**config.mk**
```make
export PLATFORM = ihp-sg13g2
export DESIGN_NAME = moving_avg_filt
export DESIGN_NICKNAME = d
export VERILOG_FILES = /design/src/rtl/moving_avg_filt_pkg.sv /design/src/rtl/moving_avg_filt_ring.sv /design/src/rtl/moving_avg_filt.sv
export SDC_FILE = /design/constraint.sdc
export NUM_CORES = 1
export LEC_CHECK = 0
export BUFFER_PORTS_ARGS = -buffer_cell sg13g2_buf_2
export CORE_ASPECT_RATIO = 1.75
export CORE_UTILIZATION = 49
export DETAILED_ROUTE_END_ITERATION = 12
export GPL_ROUTABILITY_DRIVEN = 0
export MAX_ROUTING_LAYER = Metal4
export PLACE_DENSITY = 0.65
export SETUP_SLACK_MARGIN = 0.15
export SLEW_MARGIN = 10
export SYNTH_ARGS = -nofsm -noshare
export SYNTH_HDL_FRONTEND = slang
export SYNTH_SLANG_ARGS = --single-unit
```
**constraint.sdc**
```tcl
create_clock -name clk -period 4.9 [get_ports clk]
set_clock_uncertainty 0.1 [all_clocks]
set_input_delay 1.225 -clock clk [delete_from_list [all_inputs] [get_ports clk]]
set_output_delay 1.225 -clock clk [all_outputs]
set_load 0.05 [all_outputs]
```
**src/rtl/moving_avg_filt_pkg.sv**
```systemverilog
// ============================================================================
// moving_avg_pkg : shared defaults, FSM state type and sum-width helper for
//                  the moving-average filter.
// Revision 1.0
// ============================================================================
`default_nettype none

package moving_avg_pkg;

  localparam int unsigned DEF_W     = 8;
  localparam int unsigned DEF_LOG2N = 3;

  typedef enum logic {
    FILL = 1'b0,
    RUN  = 1'b1
  } maf_state_t;

  // Wide enough for N full-scale samples, so the running sum never wraps.
  function automatic int unsigned sum_width(input int unsigned w, input int unsigned log2n);
    return w + log2n;
  endfunction

endpackage

`default_nettype wire

```
**src/rtl/moving_avg_filt_ring.sv**
```systemverilog
// ============================================================================
// maf_ring : N-entry circular sample buffer; exposes the entry about to be
//            overwritten (the oldest sample) combinationally.
// Revision 1.0
// ============================================================================
`default_nettype none

module maf_ring #(
  parameter int unsigned W     = 8,
  parameter int unsigned LOG2N = 3
) (
  input  logic         clk,
  input  logic         rst_n,
  input  logic         clr_i,
  input  logic         we_i,
  input  logic [W-1:0] din_i,
  output logic [W-1:0] oldest_o
);

  localparam int unsigned N = 1 << LOG2N;

  logic [W-1:0]     mem_q [N];
  logic [LOG2N-1:0] wptr_q;

  always_ff @(posedge clk or negedge rst_n) begin
    if (!rst_n) begin
      for (int i = 0; i < N; i++) mem_q[i] <= '0;
      wptr_q <= '0;
    end else if (clr_i) begin
      for (int i = 0; i < N; i++) mem_q[i] <= '0;
      wptr_q <= '0;
    end else if (we_i) begin
      mem_q[wptr_q] <= din_i;
      wptr_q        <= wptr_q + LOG2N'(1);
    end
  end

  assign oldest_o = mem_q[wptr_q];

endmodule

`default_nettype wire

```
**src/rtl/moving_avg_filt.sv**
```systemverilog
// ============================================================================
// moving_avg_filt : boxcar filter producing the rounded mean of the last
//                   2**LOG2N accepted samples, valid/ready on both sides.
// Revision 1.0
// ============================================================================
`default_nettype none

module moving_avg_filt
  import moving_avg_pkg::*;
#(
  parameter int unsigned W     = DEF_W,
  parameter int unsigned LOG2N = DEF_LOG2N
) (
  input  logic         clk,
  input  logic         rst_n,
  input  logic [W-1:0] dI,
  input  logic         in_valid,
  output logic         in_ready,
  input  logic         clr,
  output logic [W-1:0] avg,
  output logic         out_valid,
  input  logic         out_ready,
  output logic         filled
);

  localparam int unsigned      N        = 1 << LOG2N;
  localparam int unsigned      SW       = sum_width(W, LOG2N);
  localparam logic [SW-1:0]    RND      = SW'(N / 2);
  localparam logic [LOG2N-1:0] CNT_LAST = LOG2N'(N - 1);

  maf_state_t       state_q, state_d;
  logic [LOG2N-1:0] cnt_q, cnt_d;
  logic [SW-1:0]    sum_q, sum_d;
  logic [W-1:0]     avg_q, avg_d;
  logic             out_valid_q, out_valid_d;

  logic             acc;
  logic [W-1:0]     oldest;
  logic [SW-1:0]    sum_n;
  logic [SW-1:0]    rnd_sum;
  logic [W-1:0]     avg_n;

  assign in_ready = !out_valid_q || out_ready;
  assign acc      = in_valid && in_ready;

  maf_ring #(
    .W     (W),
    .LOG2N (LOG2N)
  ) u_ring (
    .clk      (clk),
    .rst_n    (rst_n),
    .clr_i    (clr),
    .we_i     (acc && !clr),
    .din_i    (dI),
    .oldest_o (oldest)
  );

  // The sum always covers the buffer contents, so it is never below oldest.
  assign sum_n   = sum_q + SW'(dI) - SW'(oldest);
  assign rnd_sum = sum_n + RND;
  assign avg_n   = rnd_sum[SW-1:LOG2N];

  always_comb begin
    state_d     = state_q;
    cnt_d       = cnt_q;
    sum_d       = sum_q;
    avg_d       = avg_q;
    out_valid_d = out_valid_q;
    if (clr) begin
      state_d     = FILL;
      cnt_d       = '0;
      sum_d       = '0;
      out_valid_d = 1'b0;
    end else begin
      if (out_valid_q && out_ready) out_valid_d = 1'b0;
      if (acc) begin
        sum_d = sum_n;
        case (state_q)
          FILL: begin
            if (cnt_q == CNT_LAST) begin
              state_d     = RUN;
              avg_d       = avg_n;
              out_valid_d = 1'b1;
            end else begin
              cnt_d = cnt_q + LOG2N'(1);
            end
          end
          RUN: begin
            avg_d       = avg_n;
            out_valid_d = 1'b1;
          end
          default: state_d = FILL;
        endcase
      end
    end
  end

  always_ff @(posedge clk or negedge rst_n) begin
    if (!rst_n) begin
      state_q     <= FILL;
      cnt_q       <= '0;
      sum_q       <= '0;
      avg_q       <= '0;
      out_valid_q <= 1'b0;
    end else begin
      state_q     <= state_d;
      cnt_q       <= cnt_d;
      sum_q       <= sum_d;
      avg_q       <= avg_d;
      out_valid_q <= out_valid_d;
    end
  end

  assign avg       = avg_q;
  assign out_valid = out_valid_q;
  assign filled    = (state_q == RUN);

endmodule

`default_nettype wire

```
==> results of run 1 <==
-- sequential cells by signal (all words and copies together), names as in the netlist --
register       cells
sum_q             11
filled             1
cnt_q              3
avg                8
u_ring.mem_q      64
u_ring.wptr_q      3
out_valid          1
-- layout make-up --
type	count	area (µm²)	share of cell area
multi-input combinational	579	5720	0.491
clock buffer	17	749	0.0643
timing repair buffer	78	608	0.0522
clock inverter	5	27.2	0.00234
sequential	91	4460	0.383
inverter	15	81.6	0.00701
-- metal layers --
layer,vias to the layer above,GRT usage
Metal5,-,-
Metal4,0,0.00735
Metal3,238,0.118
Metal2,2584,0.254
Metal1,2702,-
-- path summary, 6_finish.rpt --
path / from / to / slack (ns) / cells after the start
max in group asynchronous: rst_n / cnt_q[2] / 2.54 / 5
worst min register to register: avg[0] / avg[0] / 0.18 / 2
min in group asynchronous: rst_n / u_ring.mem_q[27] / 1.06 / 1
worst min-delay path: avg[0] / avg[0] / 0.18 / 2
worst max-delay path: u_ring.wptr_q[2] / avg[7] / 1.32 / 17
worst max register to register: u_ring.wptr_q[2] / avg[7] / 1.32 / 17
-- through the flow --
| stage | std cells | power, mW | area [µm²] |
|---|---|---|---|
| 6_report | 785 | 2.32 | 11600 |
| 5_1_grt | 785 | 2.41 | 11600 |
| 3_3_place_gp | 763 | 1.58 | 10900 |
| 3_5_place_dp | 763 | 1.59 | 10900 |
| 2_1_floorplan | 742 | 1.52 | 10900 |
| 4_1_cts | 785 | 2.32 | 11600 |
-- power breakdown --
group	switching [mW]	internal (mW)	total (mW)
Clock	0.237	0.491	0.728
Combinational	0.303	0.198	0.501
Sequential	0.0259	1.06	1.09
Total	0.565	1.75	2.32
-- cells in the final DEF, fill, tap and decap left out, drive strengths merged, types with 20 or more instances in the layout --
cell type  instances
inv               20
and2              23
mux2              26
a21oi             94
nor2              58
xnor2             27
o21ai             22
buf               95
dfrbpq            91
nand2            172
-- worst max-delay path, stage by stage, from the launching register on --
cell and delay (ns):
dfrbpq_1 0.26, buf_1 0.17, buf_1 0.21, mux2_1 0.21, a21o_1 0.13, a221oi_1 0.19, buf_1 0.21, xnor2_1 0.18
a22oi_1 0.15, a22oi_1 0.23, nand3b_1 0.35, and3_1 0.18, nor4_2 0.13, and2_1 0.18, nand4_1 0.14, and3_2 0.14
and4_1 0.09, or4_1 0.20
-- cell families after synthesis --
logic type      synth area share
buf+inv                   0.0617
mux                       0.0610
xor+xnor                  0.0428
compound gates             0.143
simple gates               0.280
flops                      0.411
==> results.json, run 1 <==
{
  "status": "complete, but fails checks",
  "violations": "fanout limit",
  "min_path_type": "register to register",
  "cts_sinks": 91,
  "drt_iter0_drc": 472,
  "cts_setup_buffers": 0,
  "wirelength_metal2_um": 12500,
  "gr-usage-all-layers": 0.126,
  "grt_pass1_wl_um": 35500,
  "nets": 795,
  "worst-setup-path-type": "register to register",
  "synth_top_area_cell": "dfrbpq_1",
  "die_h_um": 232,
  "clkLatencyLatePin_ns": 0.29,
  "tightest_slew_ns": 0.883,
  "ant_nets": 0,
  "fp.dieArea_mm2": 0.0342,
  "highest_layer": "Metal4",
  "nFillCells": 1283,
  "drt-pass1-iter-count": 4,
  "syn_inst": 742,
  "worstSetupStartpointType": "register",
  "setup_viol": 0,
  "drv_fanout": 1,
  "drv_slew": 0,
  "wire_per_inst_um": 28.6,
  "start_util": 0.503,
  "synthTopCellsByCount": "nand2_1 (172), a21oi_1 (92), dfrbpq_1 (91)",
  "die_w_um": 147,
  "core-area_mm2": 0.0216,
  "antenna_found_initial": 0,
  "path_clk_slew_ns": 0.03,
  "cts_tree": "built",
  "dp_slack_ns": 1.14,
  "drv_cap": 0,
  "wl_metal4_um": 1700,
  "num_io_pins": 24,
  "antenna_cells": 0,
  "drc_errors": 0,
  "overflow": 0,
  "grt_pass1_vias": 5274,
  "slew-limit-headroom": 0.648,
  "yosysMostFrequentCell": "nand2_1",
  "synth_area_leaders": "dfrbpq_1 (41%), nand2_1 (12%), a21oi_1 (7.7%), mux2_1 (4.3%), nor2_1 (3.7%)",
  "setup_ws_ns": 1.32,
  "timing.final.hold_violations": 0,
  "finalWirelength_um": 22400,
  "cp-end-kind": "register",
  "cp_max_fo": 8,
  "cp.arrival_ns": 3.65,
  "tns_ns": 0,
  "power_leakage_nw": 661,
  "vias_per_cell": 7.04,
  "vias": 5524,
  "row_count": 51,
  "cellPowerDensity_mw_per_mm2": 199,
  "nWellTaps": 0,
  "syn-cell-area_mm2": 0.0109,
  "ys_ff_latch": 91,
  "rsz0062_at_grt": "false",
  "ys_types": 37,
  "fin_util": 0.540,
  "ys_seq_area_frac": 0.411,
  "port_buffers": 23,
  "yosys_warnings": 1,
  "finalCriticalPeriod_ns": 3.58,
  "cts-root-buf": "buf_8",
  "hold_buffers": 0,
  "hold_slack_ns": 0.181,
  "critPathRequiredTime_ns": 4.98,
  "cts-resized-gates": 0,
  "dp_hpwl_um": 17300,
  "synthToLayoutAreaGrowth_pct": 7.34,
  "routed-wl-metal3_um": 8240,
  "cts_buffer_depth": 2,
  "cts_htree_levels": 4,
  "syn_avg_cell_area_um2": 14.6,
  "synth_top_area_frac": 0.411,
  "period_share": 0.730,
  "grt_max_degree": 17,
  "final_layout_size_suffix_gt1_frac": 0.0650,
  "syn_nets": 755,
  "cts_buffers": 17,
  "peakVddDrop_uv": 4330,
  "fmax_ghz": 0.279,
  "synth_ff_type": "dfrbpq_1"
}
Note: power is estimated with default switching activity, not from simulation.
==> run 2: changes to the inputs <==
--- a/config.mk
+++ b/config.mk
@@ -11,7 +11,7 @@
 export DETAILED_ROUTE_END_ITERATION = 12
 export GPL_ROUTABILITY_DRIVEN = 0
 export MAX_ROUTING_LAYER = Metal4
-export PLACE_DENSITY = 0.65
+export PLACE_DENSITY = 0.68
 export SETUP_SLACK_MARGIN = 0.15
 export SLEW_MARGIN = 10
 export SYNTH_ARGS = -nofsm -noshare
==> constraint.sdc (replaced) <==
create_clock -name clk -period 2.9 [get_ports clk]
set_clock_uncertainty 0.1 [all_clocks]
set_input_delay 0.725 -clock clk [delete_from_list [all_inputs] [get_ports clk]]
set_output_delay 0.725 -clock clk [all_outputs]
set_load 0.05 [all_outputs]
==> results.json, run 2 (synthesis results as in run 1) <==
{
  "status": "complete, but fails checks",
  "violations": "fanout limit",
  "cts_sinks": 91,
  "drv_cap": 0,
  "timing.final.hold_violations": 0,
  "layout_common_cells": "nand2_1 (170), buf_1 (105), a21oi_1 (90)",
  "nWellTaps": 0,
  "min-delay-start": "avg[1]",
  "cp-startpoint": "u_ring.wptr_q[2]",
  "rrSetupSlack_ns": 0.09,
  "cts-root-buf": "buf_8",
  "drt_iter0_drc": 401,
  "hold_slack_ns": 0.182,
  "die_h_um": 232,
  "register_area_mm2": 0.00446,
  "layout_commonest_cell": "nand2_1",
  "gr-usage-all-layers": 0.133,
  "synthToLayoutAreaGrowth_pct": 13.1,
  "num_io_pins": 24,
  "cp.arrival_ns": 2.88,
  "cts_tree": "built",
  "vias_per_cell": 6.94,
  "tightest_slew_ns": 0.632,
  "fp.dieArea_mm2": 0.0342,
  "r2r.worst_path.cells": 16,
  "min_path_type": "register to register",
  "critPathRequiredTime_ns": 2.97,
  "period_share": 0.968,
  "r2r_end": "avg[7]",
  "ant_nets": 0,
  "cellPowerDensity_mw_per_mm2": 328,
  "regMostFlops": "u_ring.mem_q",
  "antenna_cells": 0,
  "endpoint": "avg[7]",
  "hold_buffers": 0,
  "overflow": 0,
  "nFillCells": 1197,
  "slew-limit-headroom": 0.748,
  "multi_input_area_mm2": 0.00578,
  "path_clk_slew_ns": 0.03,
  "cts_buffers": 17,
  "antenna_found_initial": 0,
  "drv_fanout": 1,
  "rsz0062_at_grt": "true",
  "dp_hpwl_um": 18200,
  "setup_viol": 0,
  "vias": 5914,
  "largest_reg_flops": 64,
  "fin_util": 0.569,
  "grt_max_degree": 17,
  "port_buffers": 23,
  "worst-setup-path-type": "register to register",
  "die_w_um": 147,
  "worstSetupStartpointType": "register",
  "drc_errors": 0,
  "cts_htree_levels": 4,
  "nets": 862,
  "wire_per_inst_um": 28.0,
  "cp_max_fo": 8,
  "core-area_mm2": 0.0216,
  "cp-end-kind": "register",
  "final_layout_size_suffix_gt1_frac": 0.0998,
  "finalWirelength_um": 23900,
  "row_count": 51,
  "start_util": 0.503,
  "grt_pass1_wl_um": 37700,
  "grt_pass1_vias": 5629,
  "fmax_ghz": 0.356,
  "power_leakage_nw": 643,
  "clkLatencyLatePin_ns": 0.30,
  "finalCriticalPeriod_ns": 2.81,
  "cts_buffer_depth": 2,
  "drt-pass1-iter-count": 8,
  "peakVddDrop_uv": 3430,
  "reg2reg_from": "u_ring.wptr_q[2]",
  "drv_slew": 0
}
==> run 2: changes by cell type in the layout (fill, tap and decap cells not counted), sizes merged <==
cell  change
buf      +67
==> run 2: worst max-delay path, cell delays in order, from the launching register on <==
cell and delay (ns):
dfrbpq_2 0.24, buf_4 0.15, mux2_1 0.16, mux4_1 0.25, nor2b_2 0.10, xor2_1 0.17, or2_1 0.11, a22oi_1 0.11
buf_2 0.12, and2_2 0.10, a221oi_1 0.16, o21ai_1 0.14, a21oi_1 0.15, nand3b_1 0.15, nand2b_2 0.15, and4_1 0.10
or4_1 0.21
==> run 2: what timing repair did <==
action                                  in CTS  in global routing
endpoints found under the setup margin       5                  7
setup buffers                                9                 18
pin swaps                                    7                 14
resized for setup                           12                 12
==> run 2: final cells by class <==
cell class / count / share of cell area
Timing Repair Buffer: 145 / 0.0954
Multi-Input combinational cell: 579 / 0.471
Sequential cell: 91 / 0.364
Clock inverter: 5 / 0.00222
Inverter: 15 / 0.00680
Clock buffer: 17 / 0.0611
==> run 2: worst min path at each step <==
stage	to	depth (start not counted)	slack (ns)
after detailed placement	avg[2]	2	0.18
after global routing	u_ring.mem_q[13]	2	0.21
after floorplan	u_ring.mem_q[35]	2	0.18
after global placement	avg[0]	2	0.17
after CTS	avg[1]	2	0.19
final	avg[1]	2	0.18
==> run 2: power by group <==
part / internal (mW) / total (mW) / switching (mW)
Combinational: 0.414 / 0.964 / 0.550
Sequential: 1.80 / 1.84 / 0.0479
Clock: 0.830 / 1.22 / 0.393
==> run 2: routing by layer <==
layer	up-vias	wire length (µm)	track usage
Metal1	2828	-	-
Metal2	2786	13200	0.266
Metal3	300	8520	0.121
Metal4	0	2130	0.0152
Metal5	-	0	-
==> run 2: per-stage QoR <==
step	area (µm²)	worst slack, ns	power, mW	std cells	setup TNS (ns)
after floorplan	10900	0.155	2.57	742	0
after global placement	11200	0.0283	2.72	803	0
after detailed placement	11200	-0.0653	2.74	803	-0.0653
after CTS	12100	0.152	3.99	834	0
after global routing	12300	-0.0437	4.19	852	-0.0437
final	12300	0.0920	4.03	852	0
==> run 3: changes to the inputs <==
--- a/config.mk
+++ b/config.mk
@@ -5,13 +5,14 @@
 export SDC_FILE = /design/constraint.sdc
 export NUM_CORES = 1
 export LEC_CHECK = 0
+export ABC_AREA = 1
 export BUFFER_PORTS_ARGS = -buffer_cell sg13g2_buf_2
 export CORE_ASPECT_RATIO = 1.75
 export CORE_UTILIZATION = 49
 export DETAILED_ROUTE_END_ITERATION = 12
 export GPL_ROUTABILITY_DRIVEN = 0
 export MAX_ROUTING_LAYER = Metal4
-export PLACE_DENSITY = 0.68
+export PLACE_DENSITY = 0.69
 export SETUP_SLACK_MARGIN = 0.15
 export SLEW_MARGIN = 10
 export SYNTH_ARGS = -nofsm -noshare
==> results.json, run 3 <==
{
  "gr-usage-all-layers": 0.113,
  "syn_inst": 600,
  "cellPowerDensity_mw_per_mm2": 439,
  "cts_tree": "built",
  "tns_ns": 0,
  "cts_buffer_depth": 2,
  "setup_viol": 0,
  "reg2reg_from": "u_ring.wptr_q[2]",
  "dpl-instance-area_mm2": 0.00906,
  "power_leakage_nw": 528,
  "nWellTaps": 0,
  "hold_slack_ns": 0.188,
  "cp-startpoint": "u_ring.wptr_q[2]",
  "fin_area_mm2": 0.00989,
  "power_mw": 4.35,
  "synth_ff_type": "dfrbpq_1",
  "status": "complete, but fails checks",
  "min-delay-start": "u_ring.mem_q[56]",
  "vias": 4212,
  "nets": 674,
  "core-area_mm2": 0.0175,
  "overflow": 0,
  "yosysMostFrequentCell": "nand2_1",
  "wirelength_metal2_um": 9080,
  "routed-wl-metal3_um": 5950,
  "syn-cell-area_mm2": 0.00882,
  "slew-limit-headroom": 0.829,
  "highest_layer": "Metal4",
  "crit_top_cell": "nand2_2",
  "cp_num_buf_inv": 1,
  "cp-end-kind": "register",
  "critPathSlowestCell": "dfrbpq_2",
  "antenna_found_initial": 0,
  "peakVddDrop_uv": 4500,
  "finalWirelength_um": 16700,
  "cts_buffers": 17,
  "drt_iter0_drc": 369,
  "rrSetupSlack_ns": 0.34,
  "antenna_cells": 0,
  "grt_max_degree": 17,
  "synth_area_leaders": "dfrbpq_1 (51%), nand2_1 (11%), o21ai_1 (8.5%), nor2_1 (4.7%), inv_1 (4.0%)",
  "critPathMaxStageDelay_ns": 0.25,
  "drv_slew": 0,
  "vias_per_cell": 6.34,
  "yosys_warnings": 1,
  "cts_htree_levels": 4,
  "num_io_pins": 24,
  "hold_buffers": 0,
  "ys_seq_area_frac": 0.506,
  "drc_errors": 0,
  "finalCriticalPeriod_ns": 2.56,
  "cts-root-buf": "buf_8",
  "period_share": 0.883,
  "ys_types": 29,
  "violations": "fanout limit",
  "syn_nets": 613,
  "synthTopCellsByCount": "nand2_1 (129), dfrbpq_1 (91), o21ai_1 (83)",
  "layout_commonest_cell": "nand2_1",
  "nFillCells": 971,
  "ant_nets": 0,
  "largest_reg_flops": 64,
  "drv_cap": 0,
  "drv_fanout": 1,
  "critPathRequiredTime_ns": 2.98,
  "path_clk_slew_ns": 0.03,
  "ys_ff_latch": 91,
  "synth_top_area_cell": "dfrbpq_1",
  "fmax_ghz": 0.390,
  "layout_common_cells": "nand2_1 (129), dfrbpq_1 (88), o21ai_1 (83)",
  "regMostFlops": "u_ring.mem_q",
  "synthToLayoutAreaGrowth_pct": 12.2,
  "grt_pass1_wl_um": 26100,
  "cp.arrival_ns": 2.64,
  "drt-pass1-iter-count": 4,
  "final_layout_size_suffix_gt1_frac": 0.142,
  "clkLatencyLatePin_ns": 0.30,
  "timing.final.hold_violations": 0,
  "cp_max_fo": 8,
  "wire_per_inst_um": 25.2,
  "rsz0062_at_grt": "false",
  "syn_avg_cell_area_um2": 14.7,
  "worst-setup-path-type": "register to register",
  "die_w_um": 136,
  "start_util": 0.503,
  "min_path_type": "register to register",
  "fp.dieArea_mm2": 0.0290,
  "worstSetupStartpointType": "register",
  "port_buffers": 23,
  "dp_hpwl_um": 13200,
  "tightest_slew_ns": 0.429,
  "critical_path.top_delay_family": "simple AND/OR/NAND/NOR gates",
  "wl_metal4_um": 1700,
  "die_h_um": 212,
  "cts_sinks": 91,
  "synth_top_area_frac": 0.506,
  "grt_pass1_vias": 4046,
  "row_count": 46
}
-- run 3: cells by family after synthesis --
| group | share of synthesized area |
|---|---|
| simple gates | 0.268 |
| compound gates | 0.134 |
| xor+xnor | 0.0296 |
| flops | 0.506 |
| buf+inv | 0.0626 |
-- run 3: metrics by stage --
stage | util | cells | setup WS, ns
after floorplan | - | 600 | 0.576
after global placement | 0.517 | 637 | 0.285
after detailed placement | 0.517 | 637 | 0.228
after CTS | 0.561 | 659 | 0.225
after global routing | 0.564 | 664 | 0.150
final | 0.564 | 664 | 0.338
-- run 3: area by class of cell --
type | instances | area, µm² | share of cell area
repair buffers | 52 | 439 | 0.0444
inverters | 70 | 403 | 0.0407
multi-input cells | 429 | 3810 | 0.385
clock buffers | 17 | 749 | 0.0758
flip-flops and latches | 91 | 4460 | 0.451
clock inverters | 5 | 27.2 | 0.00275
-- run 3: worst paths after layout --
check | depth (start not counted) | endpoint
max in group asynchronous | 4 | u_ring.mem_q[25]
worst min-delay path | 2 | u_ring.mem_q[56]
worst min register to register | 2 | u_ring.mem_q[56]
worst max register to register | 25 | avg[7]
min in group asynchronous | 1 | u_ring.mem_q[22]
worst max-delay path | 25 | avg[7]
-- run 3: per-layer routing --
| metal | vias up | global-route usage |
|---|---|---|
| Metal5 | - | - |
| Metal4 | 0 | 0.00670 |
| Metal3 | 161 | 0.105 |
| Metal2 | 1906 | 0.228 |
| Metal1 | 2145 | - |
-- run 3: worst min-delay path: cells and delay by family (launching register included) --
kind | cells | cell delay [ns]
simple gates | 1 | 0.04
flops | 1 | 0.17
compound gates | 1 | 0.04
-- run 3: power breakdown --
part,switching [mW],internal [mW]
registers,0.0827,1.95
clock network,0.384,0.830
logic,0.709,0.392
total,1.18,3.17
-- run 3: timing repair --
action | in CTS | in global routing
setup buffers | 0 | 5
endpoints found under the hold margin | 0 | 0
gates resized for setup | 0 | 6
setup endpoints to repair | 0 | 2
